--- config.mk ---
export PLATFORM = ihp-sg13g2
export DESIGN_NAME = sub_div_ctrl_flat
export DESIGN_NICKNAME = d
export VERILOG_FILES = /design/src/rtl/sub_div_ctrl_if.sv /design/src/rtl/sub_div_ctrl.sv /design/src/flat_wrapper.sv
export SDC_FILE = /design/constraint.sdc
export NUM_CORES = 1
export LEC_CHECK = 0
export BUFFER_PORTS_ARGS = -buffer_cell sg13g2_buf_2
export CORE_MARGIN = 20
export CORE_UTILIZATION = 52
export DETAILED_ROUTE_END_ITERATION = 12
export MAX_ROUTING_LAYER = Metal4
export PLACE_DENSITY = 0.85
export SYNTH_ARGS = -nofsm -noshare
export SYNTH_HDL_FRONTEND = slang
export SYNTH_SLANG_ARGS = --single-unit
--- constraint.sdc ---
create_clock -name clk -period 1.35 [get_ports clk]
set_clock_uncertainty 0.15 [all_clocks]
set_input_delay 0.2025 -clock clk [delete_from_list [all_inputs] [get_ports clk]]
set_output_delay 0.2025 -clock clk [all_outputs]
set_load 0.005 [all_outputs]
--- src/rtl/sub_div_ctrl_if.sv ---
`default_nettype none
// ============================================================================
// Module      : sub_div_ctrl_if
// Description : Request/result bundle between a divide requester and
//               sub_div_ctrl.
// Revision    : 1.0 - initial release
// ============================================================================
interface sub_div_ctrl_if #(
  parameter int WIDTH = 4
);
  logic             start;
  logic [WIDTH-1:0] dividend;
  logic [WIDTH-1:0] divisor;
  logic             busy;
  logic             done;
  logic [WIDTH-1:0] quotient;
  logic [WIDTH-1:0] remainder;
  logic             div_by_zero;

  modport master (
    output start, dividend, divisor,
    input  busy, done, quotient, remainder, div_by_zero
  );

  modport slave (
    input  start, dividend, divisor,
    output busy, done, quotient, remainder, div_by_zero
  );
endinterface
`default_nettype wire

--- src/rtl/sub_div_ctrl.sv ---
`default_nettype none
// ============================================================================
// Module      : sub_div_ctrl
// Description : Restoring divider by repeated subtraction on one shared
//               ripple-carry subtractor, one subtraction per clock.
// Revision    : 1.0 - initial release
// ============================================================================
module sub_div_ctrl #(
  parameter int WIDTH = 4
) (
  input  wire logic     clk,
  input  wire logic     rst,
  sub_div_ctrl_if.slave bus
);

  localparam logic [1:0] c_st_idle = 2'd0;
  localparam logic [1:0] c_st_run  = 2'd1;
  localparam logic [1:0] c_st_done = 2'd2;

  logic [1:0]       r_state;
  logic [1:0]       w_next;
  logic [WIDTH-1:0] r_rem;
  logic [WIDTH-1:0] r_dvs;
  logic [WIDTH-1:0] r_q;
  logic [WIDTH-1:0] r_quot;
  logic [WIDTH-1:0] r_remd;
  logic             r_dbz;

  logic [WIDTH-1:0] w_nb;
  logic [WIDTH-1:0] w_diff;
  logic [WIDTH:0]   w_carry;
  logic             w_cout;
  logic             w_accept;
  logic             w_zero;
  logic             w_busy;
  logic             w_done;

  // Shared subtractor: r_rem + ~r_dvs + 1; carry-out high means r_rem >= r_dvs
  assign w_nb       = ~r_dvs;
  assign w_carry[0] = 1'b1;

  generate
    for (genvar i = 0; i < WIDTH; i++) begin : g_fa
      assign w_diff[i]      = r_rem[i] ^ w_nb[i] ^ w_carry[i];
      assign w_carry[i+1]   = (r_rem[i] & w_nb[i]) | (w_carry[i] & (r_rem[i] ^ w_nb[i]));
    end
  endgenerate

  assign w_cout   = w_carry[WIDTH];
  assign w_accept = bus.start && ((r_state == c_st_idle) || (r_state == c_st_done));
  assign w_zero   = (bus.divisor == '0);

  always_ff @(posedge clk) begin
    if (rst) begin
      r_state <= c_st_idle;
    end else begin
      r_state <= w_next;
    end
  end

  always_comb begin
    w_next = r_state;
    case (r_state)
      c_st_idle,
      c_st_done: begin
        if (bus.start) begin
          w_next = w_zero ? c_st_done : c_st_run;
        end else begin
          w_next = c_st_idle;
        end
      end
      c_st_run:  w_next = w_cout ? c_st_run : c_st_done;
      default:   w_next = c_st_idle;
    endcase
  end

  always_comb begin
    w_busy = 1'b0;
    w_done = 1'b0;
    case (r_state)
      c_st_run:  w_busy = 1'b1;
      c_st_done: w_done = 1'b1;
      default: begin
        w_busy = 1'b0;
        w_done = 1'b0;
      end
    endcase
  end

  // Published results move only on the edge that enters DONE
  always_ff @(posedge clk) begin
    if (rst) begin
      r_rem  <= '0;
      r_dvs  <= '0;
      r_q    <= '0;
      r_quot <= '0;
      r_remd <= '0;
      r_dbz  <= 1'b0;
    end else if (w_accept) begin
      r_rem <= bus.dividend;
      r_dvs <= bus.divisor;
      r_q   <= '0;
      if (w_zero) begin
        r_quot <= '1;
        r_remd <= bus.dividend;
        r_dbz  <= 1'b1;
      end
    end else if (r_state == c_st_run) begin
      if (w_cout) begin
        r_rem <= w_diff;
        r_q   <= r_q + WIDTH'(1);
      end else begin
        r_quot <= r_q;
        r_remd <= r_rem;
        r_dbz  <= 1'b0;
      end
    end
  end

  assign bus.busy        = w_busy;
  assign bus.done        = w_done;
  assign bus.quotient    = r_quot;
  assign bus.remainder   = r_remd;
  assign bus.div_by_zero = r_dbz;

endmodule
`default_nettype wire

--- src/flat_wrapper.sv ---
// flat-port wrapper written by rule: the top's interface ports become plain ports
module sub_div_ctrl_flat 
#(
  parameter int WIDTH = 4
)
  (clk, rst, bus_start, bus_dividend, bus_divisor, bus_busy, bus_done, bus_quotient, bus_remainder, bus_div_by_zero);
  sub_div_ctrl_if #(.WIDTH(WIDTH)) bus_i ();
  input  wire logic clk;
  input  wire logic rst;
  input wire logic [$bits(bus_i.start)-1:0] bus_start;
  input wire logic [$bits(bus_i.dividend)-1:0] bus_dividend;
  input wire logic [$bits(bus_i.divisor)-1:0] bus_divisor;
  output wire logic [$bits(bus_i.busy)-1:0] bus_busy;
  output wire logic [$bits(bus_i.done)-1:0] bus_done;
  output wire logic [$bits(bus_i.quotient)-1:0] bus_quotient;
  output wire logic [$bits(bus_i.remainder)-1:0] bus_remainder;
  output wire logic [$bits(bus_i.div_by_zero)-1:0] bus_div_by_zero;
  assign bus_i.start = bus_start;
  assign bus_i.dividend = bus_dividend;
  assign bus_i.divisor = bus_divisor;
  assign bus_busy = bus_i.busy;
  assign bus_done = bus_i.done;
  assign bus_quotient = bus_i.quotient;
  assign bus_remainder = bus_i.remainder;
  assign bus_div_by_zero = bus_i.div_by_zero;
  sub_div_ctrl #(.WIDTH(WIDTH)) u_core (.clk(clk), .rst(rst), .bus(bus_i));
endmodule
# [Yosys cells after proc, flatten, opt, wreduce, memory -nomap -nowiden]
# Cells that the tools add are included.
# W data, S select, Z words.
[word_totals] reg_bits=23 latch_bits=0 ramBits=0 mem_bits_ro=0 inputBits=11 output_inout_bits=11 word_cells=64 memories=0
[classes] n_addsub=1 mul=0 div=0 magnitude_cmp=0 eq_ne=4 shifts=0 mux=21 bitwise=20 n_reduce_logical=11
[ops] op="$mux W4" count=11
[ops] op="$and A1 B1 Y1" count=7
[ops] op="$xor A1 B1 Y1" count=7
[ops] op="$mux W1" count=6
[ops] op="$mux W2" count=3
[ops] op="$add A4 B1 Y4 const B" count=1
[ops] op="$logic_not A4 Y1" count=1
[ops] op="$ne A2 B2 Y1 const B" count=2
[ops] op="$not A4 Y4" count=1
[ops] op="$or A1 B1 Y1" count=4
[ops] op="$pmux W2 S2" count=1
[ops] op="$reduce_and A2 Y1" count=2
[ops] op="$reduce_bool A2 Y1" count=2
[ops] op="$reduce_or A2 Y1" count=2
[ops] op="$reduce_and A3 Y1" count=1
[ops] op="$eq A2 B1 Y1 const B" count=1
[ops] op="$eq A2 B2 Y1 const B" count=1
[ops] op="$logic_not A2 Y1" count=1
[ops] op="$logic_and A1 B1 Y1" count=1
[ops] op="$logic_or A1 B1 Y1" count=1
[ops] op="$not A1 Y1" count=1

# [Longest topological paths before layout]
# Gate-level depths: netlist of run 1.
[logic_depth] word_depth=12 depth_mapped=7 ltp_nobuf=6

# [Worst setup path after synthesis of run 1]
# Ideal clock, no wire load.
[synth_path] path_type="register to register" startpoint="register u_core.r_dvs[1]" endpoint="register u_core.r_rem[1]" setup_time_ns=0.134 t_arrival_ns=1.078 required_time_ns=1.066 path_slack_ns=-0.012 path_stages_with_launch=7 n_path_buf=1 path_cell_list="dfrbpq_1 > nor2b_1 > o21ai_1 > a221oi_1 > buf_4 > a21oi_2 > nor4_2"
[synth_between] elab_chain_len=10 word_cells_on_any_way=15 cone_classes="3 x mux; 10 x bitwise; 2 x reduce/logical"
[synth_lines] item="start: declaration" line="sub_div_ctrl.sv:23" rtl="logic [WIDTH-1:0] r_dvs;"
[synth_lines] item="start signal: assignment" line="sub_div_ctrl.sv:101" rtl="r_dvs <= bus.divisor;"
[synth_lines] item="$not A4 Y4 (*)" line="sub_div_ctrl.sv:39" rtl="assign w_nb = ~r_dvs;"
[synth_lines] item="$xor A1 B1 Y1" line="sub_div_ctrl.sv:44, sub_div_ctrl.sv:45"
[synth_lines] item="$and A1 B1 Y1" line="sub_div_ctrl.sv:45" rtl="assign w_carry[i+1] = (r_rem[i] & w_nb[i]) | (w_carry[i] & (r_rem[i] ^ w_nb[i]));"
[synth_lines] item="$or A1 B1 Y1" line="sub_div_ctrl.sv:45"
[synth_lines] item="$and A1 B1 Y1" line="sub_div_ctrl.sv:45"
[synth_lines] item="$or A1 B1 Y1" line="sub_div_ctrl.sv:45"
[synth_lines] item="$and A1 B1 Y1" line="sub_div_ctrl.sv:45"
[synth_lines] item="$or A1 B1 Y1" line="sub_div_ctrl.sv:45"
[synth_lines] item="$reduce_bool A2 Y1 (no line)"
[synth_lines] item="$reduce_and A2 Y1 (no line)"
[synth_lines] item="end signal: assignment" line="sub_div_ctrl.sv:100" rtl="r_rem <= bus.dividend;"
[synth_lines] item="end signal: assignment" line="sub_div_ctrl.sv:110" rtl="r_rem <= w_diff;"
[synth_lines] item="end: declaration" line="sub_div_ctrl.sv:22" rtl="logic [WIDTH-1:0] r_rem;"
# Every way passes the cells marked *; elsewhere a longest branch is shown, timed or not. The select of a mux whose other input is x is not followed.
# A chain may end at the register's enable or synchronous reset.

# [Final worst setup path of run 1]
# Ends and elaborated chain as after synthesis.

==> results of run 1 <==
-- final timing paths --
path                           from                endpoint  slack (ns)  cells after the start
max                 u_core.r_dvs[1]         u_core.r_rem[1]       -0.01                      6
min                  bus_divisor[3]         u_core.r_dvs[3]        0.03                      3
max reg2reg         u_core.r_dvs[1]         u_core.r_rem[1]       -0.01                      6
min reg2reg  u_core.bus.div_by_zero  u_core.bus.div_by_zero        0.16                      2
-- cells in the mapped netlist --
cell / instances / share of area (%)
a221oi_1: 3 / 1.7
a22oi_1: 3 / 1.2
nand3b_1: 2 / 0.97
and3_1: 1 / 0.48
nand2b_1: 9 / 3.1
dfrbpq_1: 23 / 43
nor3_1: 12 / 4.1
o21ai_1: 3 / 1.0
buf_1: 6 / 1.7
mux2_1: 7 / 4.8
or2_1: 1 / 0.34
and2_1: 5 / 1.7
a21oi_1: 11 / 3.8
tiehi: 1 / 0.28
nand3_1: 11 / 3.8
nor2b_1: 14 / 4.8
nand4_1: 2 / 0.83
buf_4: 2 / 1.1
nand2_1: 12 / 3.3
and4_1: 1 / 0.55
nor2b_2: 1 / 0.48
xor2_1: 2 / 1.1
or4_1: 1 / 0.55
a21oi_2: 2 / 1.1
a21o_1: 2 / 0.97
xnor2_1: 1 / 0.55
inv_1: 7 / 1.4
nor4_1: 11 / 4.6
nor4_2: 1 / 0.83
inv_2: 1 / 0.28
nor3_2: 1 / 0.62
buf_2: 2 / 0.69
or3_1: 1 / 0.48
nor2_1: 14 / 3.9
-- through the flow --
step                      instances  area, um^2  total power (uW)
after floorplan                 198        2790              1300
after global placement          231        3050              1390
after detailed placement        231        3050              1400
after CTS                       239        3170              1700
after global routing            243        3240              1790
final                           243        3240              1720
-- logic make-up after synthesis --
family	Yosys count
and+or+nand+nor	100
AOI/OAI and AO/OA	24
DFF	23
buffers and inverters	18
muxes	7
xor gates and xnor gates	3
other	1
-- tightest hold or removal path, delay by kind of cell --
family	cells	cell delay, ns
AND/OR/NAND/NOR	1	0.03
AO/OA/AOI/OAI	1	0.05
buffers and inverters	1	0.06
-- cell type report --
type,count,area [um^2],area share [%]
Clock inverter,1,5.44,0.168
Sequential cell,23,1130,34.9
Tie cell,23,167,5.16
Multi-Input combinational cell,134,1390,43.0
Inverter,8,45.4,1.40
Timing Repair Buffer,49,425,13.1
Clock buffer,5,72.6,2.24
-- flip-flops by register name, indices dropped and copies added (netlist names) --
| signal | cells |
|---|---|
| u_core.bus.quotient | 4 |
| u_core.r_state | 2 |
| u_core.r_rem | 4 |
| u_core.r_q | 4 |
| u_core.bus.div_by_zero | 1 |
| u_core.r_dvs | 4 |
| u_core.bus.remainder | 4 |
-- power by group through the flow --
stage | Sequential (uW) | Combinational (uW) | Clock, uW
6_report | 1050 | 380 | 287
5_1_grt | 1060 | 420 | 320
4_1_cts | 1050 | 357 | 297
3_5_place_dp | 1060 | 343 | 0
3_3_place_gp | 1060 | 336 | 0
2_1_floorplan | 1050 | 246 | 0
-- repair_timing --
| item | 4_1_cts | 5_1_grt |
|---|---|---|
| setup endpoints to repair | 6 | 18 |
| setup buffers | 2 | 4 |
| gates resized for setup | 2 | 13 |
| pin swaps | 1 | 7 |
-- routing by layer --
| layer | vias up | GRT usage [%] | part of all wire, % |
|---|---|---|---|
| Metal1 | 747 | - | - |
| Metal2 | 617 | 13.2 | 52 |
| Metal5 | - | - | 0 |
| Metal4 | 0 | 0.236 | 2.5 |
| Metal3 | 30 | 8.97 | 45 |
==> results.toml, run 1 <==
[finish]
layout_common_cells = "buf_2 (29), tiehi (23), dfrbpq_1 (21), buf_1 (19), nor2_1 (14)"
layout.nets = 255
final_core_utilization_pct = 67.4
drive_gt1_share_pct = 20.6
num-fill-cells = 248
syn2layout_area_growth_pct = 23.0
n_antenna_cell = 0
layout_commonest_cell = "buf_2"

[sta]
timing_hold_violations_final = 0
min_period_ns = 1.36
layout_setup_ws_ns = -0.0118
finalCritPeriodShare_pct = 101
whs_ns = 0.0335
finalSetupTns_ns = -0.0178
slew_headroom_pct = 89.8
fmax_mhz = 734
finalSetupViolations = 2
tightest_slew_ns = 0.256
fanout_violations = 0
slew_violations = 0
rsz0062_at_grt = "true"

[cts]
cts_root_buf = "buf_4"
cts_made_buffers = 5
clk_latency_ns = 0.19
ctsHoldBuffers = 0
clk_pin_slew_worst_paths_ns = 0.05
htree_levels = 2
cts_tree = "built"
clk_path_buf_depth = 2
clock_sinks = 23

[detailed_routing]
ant_nets = 0
vias = 1394
wl_per_cell_um = 19.7
wl_metal4_um = 119
drt_iter0_drc = 89
dr.pass1.iters = 4
avgViaCountPerCell = 5.74
wl_metal2_um = 2500
drc = 0
route.metal3.wl_um = 2180
routed_wl_um = 4790

[grt]
grt_start_max_net_pins = 9
track_usage_pct = 7.64
first_global_vias = 1398
overflow = 0
antenna_found_initial = 0
grt_pass1_wl_um = 7780

[yosys]
syn_inst = 176
synthMuxAreaShare_pct = 4.83
synth_comb_area_leader = "simple AND/OR/NAND/NOR gates"
synth.distinct_cells = 34
netlist_area_um2 = 2630
yosys.area_share.simple_pct = 35.4
syn_area_per_cell_um2 = 14.9
yosys_warnings = 1
ys_seq_elements = 23
synth_compound_area_share_pct = 9.79
synthXorXnorAreaFrac_pct = 1.66
yosysSeqAreaShare_pct = 42.8

[floorplan]
io-pin-count = 22
core_um2 = 4800
row_count = 18
die_h_um = 111
taps = 0
start_util_pct = 54.8
die_w_um = 111
dieArea_um2 = 12300

[power_and_ir_drop]
p_clk_share_pct = 16.7
switchingPower_uw = 391
pwr-share-comb_pct = 22.1
leakagePower_uw = 0.112
irDropWorstVdd_v = 0.00278
power_density_nw_per_um2 = 531
intPower_uw = 1330
p_seq_share_pct = 61.2
p_sw_share_pct = 22.8

[worst_setup_path]
cp_slowest_cell = "a221oi_1"
crit_fanout = 7
crit_required_ns = 1.26
cp_cell_sequence = "nor2b_2 -> o21ai_1 -> a221oi_1 -> buf_2 -> a21oi_2 -> nor4_2"
worst-setup-path-type = "flip-flop to flip-flop"
max_stage_delay_ns = 0.24
cp_top_family = "compound AO/OA/AOI/OAI gates"
crit_buf_inv = 1
arrival_ns = 1.27
cp-start-kind = "flip-flop"
cp-end-kind = "flip-flop"

[job]
maxCapViolations = 0

[worst_hold_path]
hp-class = "input pin to flip-flop"

[place]
port_buffers = 21
dpl.hpwl_um = 3650
place_ws_ns = -0.0168
place.gp.congestion = 0.632

[outcome]
violations = "setup timing"
status = "finished with violations"
Note: power is estimated with default switching activity, not from simulation.
==> run 2: changes to the inputs <==
ABC_AREA = 1   (was not set)
ABC_CLOCK_PERIOD_IN_PS = 1350   (was not set)
CORE_UTILIZATION = 50   (was 52)
PLACE_DENSITY = 0.84   (was 0.85)
==> run 2 against run 1 <==
  * The flow now finishes without violations
  * Critical path depth increased by 4
  * Core utilization is 3.3 points lower
  * Flip-flop and latch count unchanged
  * Combinational power shrank 16%
  * Sequential power about the same
  * Sequential share of layout area increased by 5.6 points
  * Clock power decreased by 24%
  * Clock-buffer cell count stayed put
  * Worst hold slack worse by 0.0044 ns
  * Synthesized cell count is 4.5% lower
  * Global-route usage fell by 0.11 points
  * Setup slack improved by 0.079 ns
  * Critical endpoint is now u_core.bus.quotient[0]
  * Largest cell class is now flip-flops and latches
  * Highest routed layer unchanged
==> results.toml, run 2 <==
[outcome]
status = "complete, no violations"

[grt]
overflow = 0
first_global_vias = 1217
grt_pass1_wl_um = 6780
antenna_found_initial = 0
grt_start_max_net_pins = 9
track_usage_pct = 7.53

[yosys]
syn_area_per_cell_um2 = 13.7
synth_common_cells = "nand2_1 (29), nor2_1 (26), dfrbpq_1 (23)"
synth.most_common_cell = "nand2_1"
ys_seq_elements = 23
synthTopCellsByArea = "dfrbpq_1 (49%), nand2_1 (9.1%), a21oi_1 (8.6%)"
synth_top_area_share_pct = 48.8
yosysTopAreaCell = "dfrbpq_1"
yosysSeqAreaShare_pct = 48.8
yosys_warnings = 1
syn_inst = 168
synth.distinct_cells = 18
netlist_area_um2 = 2310
synthFlopType = "dfrbpq_1"

[sta]
rsz0062_at_grt = "true"
tightest_slew_ns = 0.155
finalCritPeriodShare_pct = 95.0
layout_setup_ws_ns = 0.0673
slew_headroom_pct = 93.8
fmax_mhz = 780
finalSetupViolations = 0
whs_ns = 0.0291
timing_hold_violations_final = 0
fanout_violations = 0
slew_violations = 0
min_period_ns = 1.28

[power_and_ir_drop]
power_density_nw_per_um2 = 568
intPower_uw = 1230
p_clk_share_pct = 13.8
p_sw_share_pct = 22.6
irDropWorstVdd_v = 0.0166
p_seq_share_pct = 66.0
switchingPower_uw = 358
total_power_uw = 1580
pwr-share-comb_pct = 20.2
leakagePower_uw = 0.110

[place]
place.gp.congestion = 0.592
dpl.cell_count = 216
place_ws_ns = 0.0222
port_buffers = 21
dpl.hpwl_um = 3210

[detailed_routing]
avgViaCountPerCell = 5.06
drt_iter0_drc = 58
dr.pass1.iters = 4
routed_wl_um = 4060
wl_per_cell_um = 18.0
drc = 0
ant_nets = 0
vias = 1144

[worst_setup_path]
arrival_ns = 1.22
cp-end-kind = "flip-flop"
crit_fanout = 5
r2r_setup_slack_ns = 0.07
crit_required_ns = 1.29
r2r_start = "u_core.r_dvs[0]"
worst-setup-path-type = "flip-flop to flip-flop"
cp-start-kind = "flip-flop"
r2r_cells = 10
regToRegEndpoint = "u_core.bus.quotient[0]"

[floorplan]
die_w_um = 108
dieArea_um2 = 11700
io-pin-count = 22
core_um2 = 4350
row_count = 17
taps = 0
start_util_pct = 53.1
die_h_um = 108

[cts]
clk_path_buf_depth = 2
cts_made_buffers = 5
cts_tree = "built"
cts_root_buf = "buf_2"
htree_levels = 2
clk_latency_ns = 0.21
clock_sinks = 23
clk_pin_slew_worst_paths_ns = 0.07

[worst_hold_path]
hold_end = "u_core.r_dvs[2]"
min-delay-start = "bus_divisor[2]"
hp-class = "input pin to flip-flop"
hold_depth = 3

[finish]
layout_commonest_cell = "nand2_1"
final_core_utilization_pct = 64.1
drive_gt1_share_pct = 18.1
syn2layout_area_growth_pct = 20.8
layout_common_cells = "nand2_1 (28), buf_2 (27), nor2_1 (26), tiehi (23), a21oi_1 (22)"
layout.nets = 238
n_antenna_cell = 0
fin_cells = 226

[job]
maxCapViolations = 0
-- run 2: changes by cell type in the layout (fill, tap and decap cells not counted), moves of 6 or more --
cell      previous run  this run
nand2_1             12        28
a21oi_1              8        22
inv_1                8        20
nor2_1              14        26
nor4_1              11         0
nor3_1              12         2
buf_1               19        11
o21ai_1              3        11
mux2_1               7         0
nand2b_1             8         1
nor2b_1             12         6
-- run 2: worst max-delay path by stage --
stage | startpoint | to | cells past startpoint
global placement | u_core.r_rem[1] | u_core.r_q[0] | 13
finish | u_core.r_dvs[0] | u_core.bus.quotient[0] | 10
global route | u_core.r_dvs[1] | u_core.r_q[2] | 12
detailed placement | u_core.r_rem[1] | u_core.r_q[1] | 13
CTS | u_core.r_dvs[1] | u_core.r_q[1] | 12
floorplan | u_core.r_rem[1] | u_core.bus.remainder[0] | 13
-- run 2: timing repair --
item / 4_1_cts / 5_1_grt
endpoints found under the hold margin: 1 / 0
pin swaps: 0 / 1
hold buffers: 1 / 0
endpoints found under the setup margin: 2 / 15
setup buffers: 0 / 3
resized for setup: 1 / 5
-- run 2: logic make-up (layout without fill, tap and decap cells) --
kind of cell | count (synthesis) | after routing | share of synthesized area, %
and+or+nand+nor | 77 | 77 | 26.3
AOI/OAI and AO/OA | 34 | 34 | 13.4
buffers and inverters | 28 | 64 | 7.94
DFF | 23 | 23 | 48.8
xor gates and xnor gates | 5 | 5 | 3.14
other | 1 | 23 | 0.314
-- run 2: power by group through the flow --
stage	clock network [uW]	logic [uW]	registers, uW
finish	219	320	1050
detailed placement	0	304	1060
global placement	0	298	1060
CTS	228	309	1040
global route	250	365	1050
floorplan	0	217	1050
-- run 2: critical path, cell delays in order, from the launching register on --
cell	delay, ns
dfrbpq_1	0.21
inv_2	0.04
nor2_1	0.10
o21ai_1	0.10
nand2_2	0.05
nand2_2	0.05
nand2_2	0.04
nand3_1	0.11
buf_2	0.14
o21ai_1	0.12
a21oi_1	0.06
-- run 2: per-layer routing --
layer | wire length (um) | track usage, % | vias to the layer above
Metal1 | - | - | 636
Metal5 | 0 | - | -
Metal2 | 2250 | 14.2 | 490
Metal4 | 99 | 0 | 0
Metal3 | 1710 | 8.16 | 18
-- run 2: area by class of cell --
class	instances	area (um^2)
inverters	23	132
flip-flops and latches	23	1130
multi-input cells	116	998
clock inverters	1	5.44
fillers	237	1560
clock buffers	5	45.4
repair buffers	35	310
tie cells	23	167
-- run 2: stage by stage --
stage          setup TNS [ns]  cell area (um^2)
2_1_floorplan               0              2470
3_3_place_gp                0              2680
3_5_place_dp                0              2680
4_1_cts                     0              2750
5_1_grt                -0.261              2790
6_report                    0              2790
